===== src/rtl/rf_phoenix_scoreboard.sv =====
// rf_phoenix_scoreboard: issue interlock for rfPhoenix multicycle register writes (scalar and vector files).
// Define RFPHOENIX_SB_WB_BYPASS_EN to let a same-cycle writeback release a stall (0-cycle wb-to-issue).
module rf_phoenix_scoreboard #(
  parameter int NREGS   = 64,
  parameter int MAX_OUT = 8,
  localparam int RW     = $clog2(NREGS),
  localparam int CW     = $clog2(MAX_OUT + 1)
) (
  input  logic          clk_i,
  input  logic          rst_i,
  input  logic          dec_v_i,
  input  logic [RW-1:0] ra_i,
  input  logic [RW-1:0] rb_i,
  input  logic [RW-1:0] rc_i,
  input  logic          ta_i,
  input  logic          tb_i,
  input  logic          tc_i,
  input  logic          rc_used_i,
  input  logic [RW-1:0] rt_i,
  input  logic          tt_i,
  input  logic          rfwr_i,
  input  logic          vrfwr_i,
  input  logic          multicycle_i,
  input  logic          store_i,
  input  logic          flush_i,
  output logic          dec_rdy_o,
  output logic          issue_o,
  input  logic          wb_v_i,
  input  logic [RW-1:0] wb_rt_i,
  input  logic          wb_tt_i,
  output logic          busy_o,
  output logic [CW-1:0] outstanding_o
);

  localparam logic [CW-1:0] CNT_MAX = CW'(MAX_OUT);

  logic [NREGS-1:0] spend_q, vpend_q;
  logic [NREGS-1:0] spend_eff, vpend_eff;
  logic [NREGS-1:0] spend_n, vpend_n;
  logic [CW-1:0]    cnt_q, cnt_n;
  logic             wr_any, src_haz, dst_haz, cap_full;
  logic             set_s, set_v, cnt_dec;

  // Scalar r0 is hardwired, so it can never be pending.
  function automatic logic pend(input logic [RW-1:0] r, input logic t,
                                input logic [NREGS-1:0] sp, input logic [NREGS-1:0] vp);
    return t ? vp[r] : (sp[r] && (r != '0));
  endfunction

  always_comb begin
    spend_eff = spend_q;
    vpend_eff = vpend_q;
`ifdef RFPHOENIX_SB_WB_BYPASS_EN
    if (wb_v_i) begin
      if (wb_tt_i) vpend_eff[wb_rt_i] = 1'b0;
      else         spend_eff[wb_rt_i] = 1'b0;
    end
`endif
  end

  assign wr_any = rfwr_i | vrfwr_i;

  assign src_haz = pend(ra_i, ta_i, spend_eff, vpend_eff)
                 | pend(rb_i, tb_i, spend_eff, vpend_eff)
                 | (rc_used_i && pend(rc_i, tc_i, spend_eff, vpend_eff))
                 | (store_i   && pend(rt_i, tt_i, spend_eff, vpend_eff));

  assign dst_haz = wr_any && pend(rt_i, tt_i, spend_eff, vpend_eff);

`ifdef RFPHOENIX_SB_WB_BYPASS_EN
  assign cap_full = multicycle_i && wr_any && (cnt_q == CNT_MAX) && !wb_v_i;
`else
  assign cap_full = multicycle_i && wr_any && (cnt_q == CNT_MAX);
`endif

  assign dec_rdy_o = !src_haz && !dst_haz && !cap_full;
  assign issue_o   = dec_v_i && dec_rdy_o && !flush_i;

  assign set_s   = issue_o && multicycle_i && rfwr_i && (rt_i != '0);
  assign set_v   = issue_o && multicycle_i && vrfwr_i;
  assign cnt_dec = wb_v_i && (cnt_q != '0);

  // Clear first, then set: a new producer issued in the wb cycle owns the register.
  always_comb begin
    spend_n = spend_q;
    vpend_n = vpend_q;
    if (wb_v_i) begin
      if (wb_tt_i) vpend_n[wb_rt_i] = 1'b0;
      else         spend_n[wb_rt_i] = 1'b0;
    end
    if (set_s) spend_n[rt_i] = 1'b1;
    if (set_v) vpend_n[rt_i] = 1'b1;
    spend_n[0] = 1'b0;
  end

  assign cnt_n = cnt_q + CW'(set_s) + CW'(set_v) - CW'(cnt_dec);

  always_ff @(posedge clk_i) begin
    if (rst_i) begin
      spend_q <= '0;
      vpend_q <= '0;
      cnt_q   <= '0;
    end else begin
      spend_q <= spend_n;
      vpend_q <= vpend_n;
      cnt_q   <= cnt_n;
    end
  end

  assign busy_o        = (cnt_q != '0);
  assign outstanding_o = cnt_q;

endmodule


===== config.mk =====
export PLATFORM = asap7
export DESIGN_NAME = rf_phoenix_scoreboard
export DESIGN_NICKNAME = d
export VERILOG_FILES = /design/src/rtl/rf_phoenix_scoreboard.sv
export SDC_FILE = /design/constraint.sdc
export NUM_CORES = 1
export LEC_CHECK = 0
export ABC_AREA = 0
export BUFFER_PORTS_ARGS = -buffer_cell BUFx4_ASAP7_75t_R
export CAP_MARGIN = 20
export CORE_UTILIZATION = 50
export CORNER = TC
export DETAILED_ROUTE_END_ITERATION = 8
export PLACE_DENSITY = 0.69
export SLEW_MARGIN = 0
export SYNTH_ARGS = -nofsm -noshare
export SYNTH_HDL_FRONTEND = slang
export SYNTH_SLANG_ARGS = --single-unit

===== constraint.sdc =====
# times in ps, capacitances in fF
create_clock -name clk_i -period 1175 [get_ports clk_i]
set_input_delay 117.5 -clock clk_i [delete_from_list [all_inputs] [get_ports clk_i]]
set_output_delay 117.5 -clock clk_i [all_outputs]
set_load 5 [all_outputs]

# Yosys cells after proc, flatten, opt, wreduce, memory -nomap -nowiden
# Cells that the tools add are included.
[totals] latch_bits=0 rom_bits=0 regBits=132 elab_cells=83 out_inout_bits=7 in_bits=45 mem_count=0 ram_bits=0
[op_classes] reduce_logical=29 order_cmp=7 mux=30 n_eq_ne=1 n_addsub=3 n_bitwise=9 div=0 n_mul=0 shift=0
[op_table] cell="$mux W64" count=6
[op_table] cell="$and A64 B64 Y64" count=2
[op_table] cell="$or A64 B64 Y64" count=2
[op_table] cell="$not A64 Y64" count=1
[op_table] cell="$bmux W1 S6" count=8
[op_table] cell="$lt A6 B7 Y1 const B" count=5
[op_table] cell="$reduce_bool A6 Y1" count=4
[op_table] cell="$logic_and A1 B1 Y1" count=20
[op_table] cell="$mux W1" count=14
[op_table] cell="$demux W1 S6" count=2
[op_table] cell="$ge A6 B1 Y1 const B" count=2
[op_table] cell="$add A4 B1 Y4" count=2
[op_table] cell="$eq A4 B4 Y1 const B" count=1
[op_table] cell="$logic_not A1 Y1" count=4
[op_table] cell="$or A1 B1 Y1" count=4
[op_table] cell="$reduce_bool A4 Y1" count=1
[op_table] cell="$sub A4 B1 Y4" count=1

# Depth between registers and ports, before layout
# Gate-level depths: netlist of run 1.
[logic_depth] ltp_word=18 ltp_mapped=19 mapped_depth_nobuf=15

# Worst setup path before layout of run 1
# No wires, ideal clock.
[synth_timing] path_kind="input to register" start="input rt_i[1]" end="register cnt_q[2], in the netlist outstanding_o[2]" setup_time_ps=17.2 t_required_ps=1157.8 path_slack_ps=514.9 n_path_buf=3 stages=18 arrival_ps=642.9 path_cell_list="BUFx3 BUFx3 NOR2x1 AO21x1 AO32x1 OR3x1 AO222x2 OA31x2 AO221x1 OR3x1 BUFx2 XOR2x2 FAx1 INVx1 FAx1 XNOR2x2 XNOR2x2 AND2x2"
[synth_between] elab_chain_len=17 elab_cells_between_ends=23 cone_classes="3 x add/sub; 5 x mux; 1 x bitwise; 14 x reduce/logical"
[synth_rtl] item="from (decl)" line="19" source="input logic [RW-1:0] rt_i,"
[synth_rtl] item="$bmux W1 S6" line="47" source="return t ? vp[r] : (sp[r] && (r != '0));"
[synth_rtl] item="$mux W1 (not written as such)" line="47"
[synth_rtl] item="$logic_and A1 B1 Y1" line="47"
[synth_rtl] item="$mux W1" line="47"
[synth_rtl] item="$logic_and A1 B1 Y1" line="66" source="| (store_i && pend(rt_i, tt_i, spend_eff, vpend_eff));"
[synth_rtl] item="$or A1 B1 Y1" line="66"
[synth_rtl] item="$logic_not A1 Y1" line="76" source="assign dec_rdy_o = !src_haz && !dst_haz && !cap_full;"
[synth_rtl] item="$logic_and A1 B1 Y1 (2 in a row)" line="76"
[synth_rtl] item="$logic_and A1 B1 Y1 (2 in a row)" line="77" source="assign issue_o = dec_v_i && dec_rdy_o && !flush_i;"
[synth_rtl] item="$logic_and A1 B1 Y1" line="79, 80"
[synth_rtl] item="$logic_and A1 B1 Y1 (2 in a row)" line="79" source="assign set_s = issue_o && multicycle_i && rfwr_i && (rt_i != '0);"
[synth_rtl] item="$add A4 B1 Y4" line="96" source="assign cnt_n = cnt_q + CW'(set_s) + CW'(set_v) - CW'(cnt_dec);"
[synth_rtl] item="$add A4 B1 Y4 *" line="96"
[synth_rtl] item="$sub A4 B1 Y4 *" line="96"
[synth_rtl] item="to (signal assigned)" line="106" source="cnt_q <= cnt_n;"
[synth_rtl] item="to (decl)" line="40" source="logic [CW-1:0] cnt_q, cnt_n;"
# Every way passes the cells marked *; elsewhere a longest branch is shown, timed or not. The select of a mux whose other input is x is not followed.
# A chain may end at the register's enable or synchronous reset.

# Final worst setup path of run 1
[layout_timing] start="input rb_i[1]" end="register cnt_q[2], in the netlist outstanding_o[2]"
[layout_between] elab_chain_len=18 elab_cells_between_ends=22 cone_classes="3 x add/sub; 5 x mux; 3 x bitwise; 11 x reduce/logical"
[layout_rtl] item="from (decl)" line="13" source="input logic [RW-1:0] rb_i,"
[layout_rtl] item="$bmux W1 S6" line="47"
[layout_rtl] item="$mux W1 (not written as such)" line="47"
[layout_rtl] item="$logic_and A1 B1 Y1" line="47"
[layout_rtl] item="$mux W1 *" line="47"
[layout_rtl] item="$or A1 B1 Y1 *" line="64" source="| pend(rb_i, tb_i, spend_eff, vpend_eff)"
[layout_rtl] item="$or A1 B1 Y1 *" line="65" source="| (rc_used_i && pend(rc_i, tc_i, spend_eff, vpend_eff))"
[layout_rtl] item="$or A1 B1 Y1 *" line="66"
[layout_rtl] item="$logic_not A1 Y1 *" line="76"
[layout_rtl] item="$logic_and A1 B1 Y1 * (2 in a row)" line="76"
[layout_rtl] item="$logic_and A1 B1 Y1 * (2 in a row)" line="77"
[layout_rtl] item="$logic_and A1 B1 Y1 *" line="79, 80"
[layout_rtl] item="$logic_and A1 B1 Y1 (2 in a row)" line="79"
[layout_rtl] item="$add A4 B1 Y4" line="96"
[layout_rtl] item="$add A4 B1 Y4 *" line="96"
[layout_rtl] item="$sub A4 B1 Y4 *" line="96"
# Marked as above.

==> results of run 1 <==
-- Yosys cell counts, drive strengths merged (4+ instances only) --
library cell / instances
AND5: 5
AOI221: 5
OR5: 9
AO32: 9
INV: 130
OR4: 24
OA22: 9
AND3: 22
NAND2: 202
OAI21: 8
AO221: 6
OA211: 163
AO21: 206
NOR2: 32
OA21: 26
AOI21: 130
OR2: 11
AO22: 4
BUF: 141
OA33: 18
AO31: 5
AND2: 48
OR3: 198
AND4: 22
DFFHQN: 131
-- cell type report --
| type | count | area, um^2 |
|---|---|---|
| fill | 1851 | 163 |
| multi-input combinational | 1184 | 119 |
| sequential | 131 | 38.2 |
| timing repair buffer | 60 | 6.36 |
| inverter | 130 | 5.70 |
| clock buffer | 28 | 4.78 |
| tap | 136 | 3.97 |
| clock inverter | 2 | 0.146 |
-- routing by layer --
metal / part of all wire (%) / track usage (%) / wire (um)
M2: 37 / 36.4 / 2010
M7: 0 / 0 / 0
M5: 1.8 / 2.06 / 96
M4: 16 / 5.62 / 855
M3: 45 / 27.3 / 2460
M6: 0.018 / 0 / 1
-- state kept, by name, summed over array words and instances, names as in the netlist --
| register | count |
|---|---|
| outstanding_o | 4 |
| spend_eff | 63 |
| vpend_eff | 64 |
-- power by group through the flow --
stage               Sequential, mW  Combinational (mW)  Clock (mW)
floorplan                    0.143              0.0804           0
global placement             0.144              0.0958           0
detailed placement           0.144              0.0960           0
CTS                          0.140              0.0963       0.133
global route                 0.140               0.101       0.137
finish                       0.140              0.0983       0.133
-- critical path: cells and delay by family --
family	cells	cell delay, ps
adders and majority gates	1	27
xor gates and xnor gates	2	69
and+or+nand+nor	7	200
AOI/OAI and AO/OA	3	102
buffers and inverters	3	219
-- per-stage QoR --
stage,setup WS (ps),hold WS [ps],power (mW)
global placement,372,65.6,0.240
detailed placement,369,66.2,0.240
CTS,440,66.5,0.369
global route,424,68.6,0.378
floorplan,515,64.3,0.224
finish,426,67.5,0.371
-- cells by family (layout without fill, tap and decap cells) --
group | after synthesis | count (layout)
flops | 131 | 131
compound gates | 605 | 605
simple gates | 574 | 574
buf+inv | 271 | 220
fa+ha+maj | 2 | 2
xor+xnor | 3 | 3
-- cell usage in the layout (no fill, tap or decap), types with 20 or more instances in the layout --
cell / Yosys / layout
DFFHQNx1: 131 / 131
OA21x2: 26 / 26
AOI21x1: 130 / 130
OR4x1: 24 / 24
OR3x1: 198 / 198
BUFx10: 0 / 20
AO21x1: 206 / 206
NOR2x1: 32 / 32
BUFx4: 0 / 51
INVx1: 129 / 129
AND2x2: 48 / 48
AND4x1: 22 / 22
AND3x1: 22 / 22
NAND2x1: 202 / 202
OA211x2: 163 / 163
-- how the worst min path moves through the flow --
stage,from,to,slack [ps],cells after the start
detailed placement,spend_eff[16],spend_eff[16],66,2
finish,spend_eff[16],spend_eff[16],67,2
floorplan,spend_eff[16],spend_eff[16],64,2
global placement,spend_eff[16],spend_eff[16],66,2
global route,spend_eff[16],spend_eff[16],69,2
CTS,spend_eff[16],spend_eff[16],67,2
==> reports/metrics.csv, run 1 <==
metric,value,unit
outcome,"complete, no violations",
drt-vias-per-instance,9.47,
reg2reg_slack,560,ps
finalInstanceArea,179,um^2
gr-total-overflow,0,
synth_compound_area_share,38.5,%
antenna_left,0,
critPathCapture,outstanding_o[2],
hold_viol_final,0,
async_flop_share,0,%
cp_slowest_stage_delay,88,ps
power_switching_share,30.0,%
synthesis.nets,1633,
skew,6.55,ps
row_count,68,
cts_tree,built,
critPathLaunch,rb_i[1],
drc,0,
ios,52,
hpwl,3.88,mm
synthAdderAreaFrac,0.234,%
crit_slowest_cell,BUFx3,
hp-class,flip-flop to flip-flop,
syn_to_final_growth,2.23,%
p_per_area,2080,nW/um^2
grtUsageTotal,14.6,%
yosys.area.top_type,DFFHQNx1,
grt_pass1_wl,7.74,mm
wl_per_cell,3.25,um
vdd.ir_drop.worst,894,uV
yosys.area_share.simple,29.4,%
synthFlopType,DFFHQNx1,
drive_above_1_share,25.0,%
synthesis.area,175,um^2
cts_setup_buffers,0,
numPortBuffers,51,
cts_resized,0,
critical_path_class,input port to flip-flop,
synth_comb_area_leader,compound AO/OA/AOI/OAI gates,
drt_iter0_markers,683,
path_clk_slew,14,ps
worst_setup_path_start_kind,input port,
yosysTopAreaCellShare,21.9,%
maxCapViolations,0,
yosysWarnings,1,
final_net_count,1571,
rsz0062_at_grt,no,
path_cells,"BUFx4, BUFx3, NAND2x1, OA211x2, OR4x1, NAND2x1, OR4x1, AOI221x1, AO22x1, OR3x1, BUFx3, AND2x2, FAx1, XNOR2x2, XNOR2x2, AND2x2",
fin_crit,749,ps
numCtsBuffers,17,
setup_viol,0,
relSlewSlack,15.6,%
final-max-slew-violation-count,0,
antennaDiodeCount,0,
first_global_vias,12900,
clk_latency,86,ps
numClockSinks,131,
clock_power_share,35.9,%
fmax,1340,MHz
synthXorXnorAreaFrac,0.275,%
placed_cell_area,173,um^2
final_cells,1671,
critPathRequiredTime,1241,ps
initial_utilization,51.1,%
die_x,20.7,um
netSwitchingPower,0.111,mW
r2r_end,outstanding_o[2],
syn_inst,1586,
cellLeakagePower,159,nW
ys_types,41,
tightest_slew,270,ps
cp-end-kind,flip-flop,
ys_seq_area_share,21.9,%
rr_startpoint,spend_eff[42],
avgSynthCellArea,0.110,um^2
first_pass_iters,4,
wirelength,5.43,mm
synth.area.top_cells,"DFFHQNx1, OA211x2, AO21x1, NAND2x1, OR3x1",
r2r_cells,14,
cts_hold_buf,0,
place.gp.congestion,0.621,
finalSetupTns,0,ps
p_seq_share,37.7,%
final.period_utilization,63.7,%
path_max_fanout,87,
grt_max_degree,89,
clockBufferDepth,2,
fin_util,52.2,%
core-area,342,um^2
synth.ff_latch_count,131,
htree_num_levels,4,
dp_cells,1640,
clockRootBuffer,BUFx4,
vias,15800,
pwr-share-comb,26.5,%
dieHeight,20.7,um
cp_data_arrival_time,815,ps
intPower,0.260,mW
die_area,428,um^2
Power figures use the tool's default switching activity.
==> run 2: changes to the inputs <==
- PLACE_DENSITY: 0.69 -> 0.71
- clock period: 1175 -> 637 ps (I/O delays scaled with it)
==> run 2 against run 1 <==
Against the previous run: sequential share of layout area is 0.73 points lower; die area is the same; clock-buffer cell count shrank 4; hold slack worse by 37 ps; critical path type is now flip-flop to flip-flop; sequential power grew 84%; core utilization up 1.8 points; critical endpoint unchanged; global-route usage is 0.38 points higher; cell area rose by 3.5%.
==> reports/metrics.csv, run 2 (synthesis results as in run 1) <==
metric,value,unit,change
place.gp.congestion,0.666,,+7.3%
setup_viol,0,,unchanged
final-max-slew-violation-count,0,,unchanged
die_x,20.7,um,unchanged
cts_resized,0,,unchanged
fillers,1810,,-2.2%
crit_slowest_cell,DFFHQNx1,,
cp-end-kind,flip-flop,,
worst_setup_path_start_kind,flip-flop,,
final.setup.worst_slack,62.0,ps,-364 ps
tightest_slew,254,ps,-16.4 ps
wl_m2,1.98,mm,-1.6%
wl_per_cell,3.23,um,-0.59%
clockBufferDepth,2,,unchanged
cellLeakagePower,168,nW,+5.7%
critPathRequiredTime,710,ps,-531 ps
dieHeight,20.7,um,unchanged
final_net_count,1618,,+3.0%
clockRootBuffer,BUFx4,,
fin_util,54.1,%,+1.8 points
grt_max_degree,81,,-9.0%
intPower,0.522,mW,+100%
cts_setup_buffers,0,,unchanged
drt-vias-per-instance,9.41,,-0.61%
place_ws,9.01,ps,-360 ps
drc,0,,unchanged
path_cells,"NAND2x1, OA211x2, OA21x2, OR4x1, OA211x2, OA211x2, AO221x1, OR3x1, XOR2x2, FAx1, INVx1, FAx1, XNOR2x2, XNOR2x2, AND2x2",,
clk_latency,89,ps,+3 ps
finalSetupTns,0,ps,unchanged
first_pass_iters,4,,unchanged
drive_above_1_share,27.3,%,+2.3 points
vias,16200,,+2.3%
hpwl,4.11,mm,+6.1%
antenna_left,0,,unchanged
htree_num_levels,4,,unchanged
fmax,1740,MHz,
cts_hold_buf,0,,unchanged
initial_utilization,51.1,%,unchanged
final_cell_mix,"AO21x1, NAND2x1, OR3x1, OA211x2, DFFHQNx1",,
core-area,342,um^2,unchanged
antennaDiodeCount,0,,unchanged
wirelength,5.55,mm,+2.3%
skew,10.1,ps,+3.58 ps
path_max_fanout,5,,-94%
row_count,68,,unchanged
syn_to_final_growth,5.84,%,
vdd.ir_drop.worst,1890,uV,+110%
numPortBuffers,51,,unchanged
cp_top_family,compound AO/OA/AOI/OAI gates,,
pwr-share-comb,24.8,%,-1.7 points
die_area,428,um^2,unchanged
final-seq-area,38.2,um^2,unchanged
dr_wl_m4,985,um,+15%
first_global_vias,13400,,+4.5%
numCtsBuffers,17,,unchanged
drt_iter0_markers,699,,+2.3%
p_seq_share,34.4,%,-3.3 points
outcome,"complete, no violations",,
hp-class,input port to flip-flop,,
multiInputGateArea,119,um^2,unchanged
p_per_area,4040,nW/um^2,+94%
largest_reg_flops,64,,unchanged
rsz0062_at_grt,no,,
maxCapViolations,0,,unchanged
hold_viol_final,0,,unchanged
final.period_utilization,90.3,%,
power_switching_share,30.2,%,+0.20 points
cp_data_arrival_time,648,ps,-166 ps
path_clk_slew,17,ps,+3 ps
grtUsageTotal,15.0,%,+0.38 points
cts_tree,built,,
ios,52,,unchanged
fin_crit,575,ps,
grt_pass1_wl,7.95,mm,+2.7%
netSwitchingPower,0.226,mW,+100%
clock_power_share,40.7,%,+4.8 points
gr-total-overflow,0,,unchanged
cp_common_cell,OA211x2,,
final_common_cell,AO21x1,,
cp_slowest_stage_delay,81,ps,-7 ps
critical_path_class,flip-flop to flip-flop,,
crit_buf_inv,1,,-2
numClockSinks,131,,unchanged
relSlewSlack,20.7,%,+5.1 points
route.m3.wl,2.49,mm,+0.97%
## run 2: changes by cell type in the layout (fill, tap and decap cells not counted)
cell,delta
BUFx3,+35
BUFx6f,+13
BUFx2,-5
BUFx24,+2
BUFx4f,-2
CKINVDCx5p33,+2
INVx5,+2
INVx6,+2
## run 2: layout make-up
class                      instances  area share (%)
inverter                         130            3.08
multi-input combinational       1184            64.6
clock inverter                     8           0.662
sequential                       131            20.7
clock buffer                      24            2.97
timing repair buffer             107            5.88
tap                              136            2.14
## run 2: power by group through the flow
stage                     Combinational (mW)  Sequential [mW]  Clock, mW
after CTS                              0.183            0.257      0.304
after global placement                 0.183            0.265          0
final                                  0.186            0.257      0.305
after global routing                   0.191            0.257      0.312
after detailed placement               0.183            0.265          0
after floorplan                        0.148            0.264          0
## run 2: path summary, 6_finish.rpt
check / cells past startpoint / startpoint / end / slack [ps]
worst max-delay path: 15 / spend_eff[34] / outstanding_o[2] / 62
worst min-delay path: 2 / rst_i / vpend_eff[53] / 30
worst max register to register: 15 / spend_eff[34] / outstanding_o[2] / 62
worst min register to register: 2 / spend_eff[16] / spend_eff[16] / 67
## run 2: per-stage QoR
stage	total power [mW]	instances	cell area [um^2]	hold slack [ps]
finish	0.748	1720	185	30.0
global route	0.760	1720	185	32.2
CTS	0.745	1720	185	35.0
detailed placement	0.448	1688	178	66.1
global placement	0.448	1688	178	65.6
floorplan	0.413	1586	175	64.3
## run 2: layer usage
layer / share of wire, % / GRT usage [%] / vias to the layer above
M5: 1.7 / 2.01 / 4
M4: 18 / 5.66 / 108
M7: 0.18 / 0.249 / -
M2: 36 / 37.5 / 8507
M3: 45 / 27.9 / 1839
M1: - / - / 5729
M6: 0 / 0 / 4
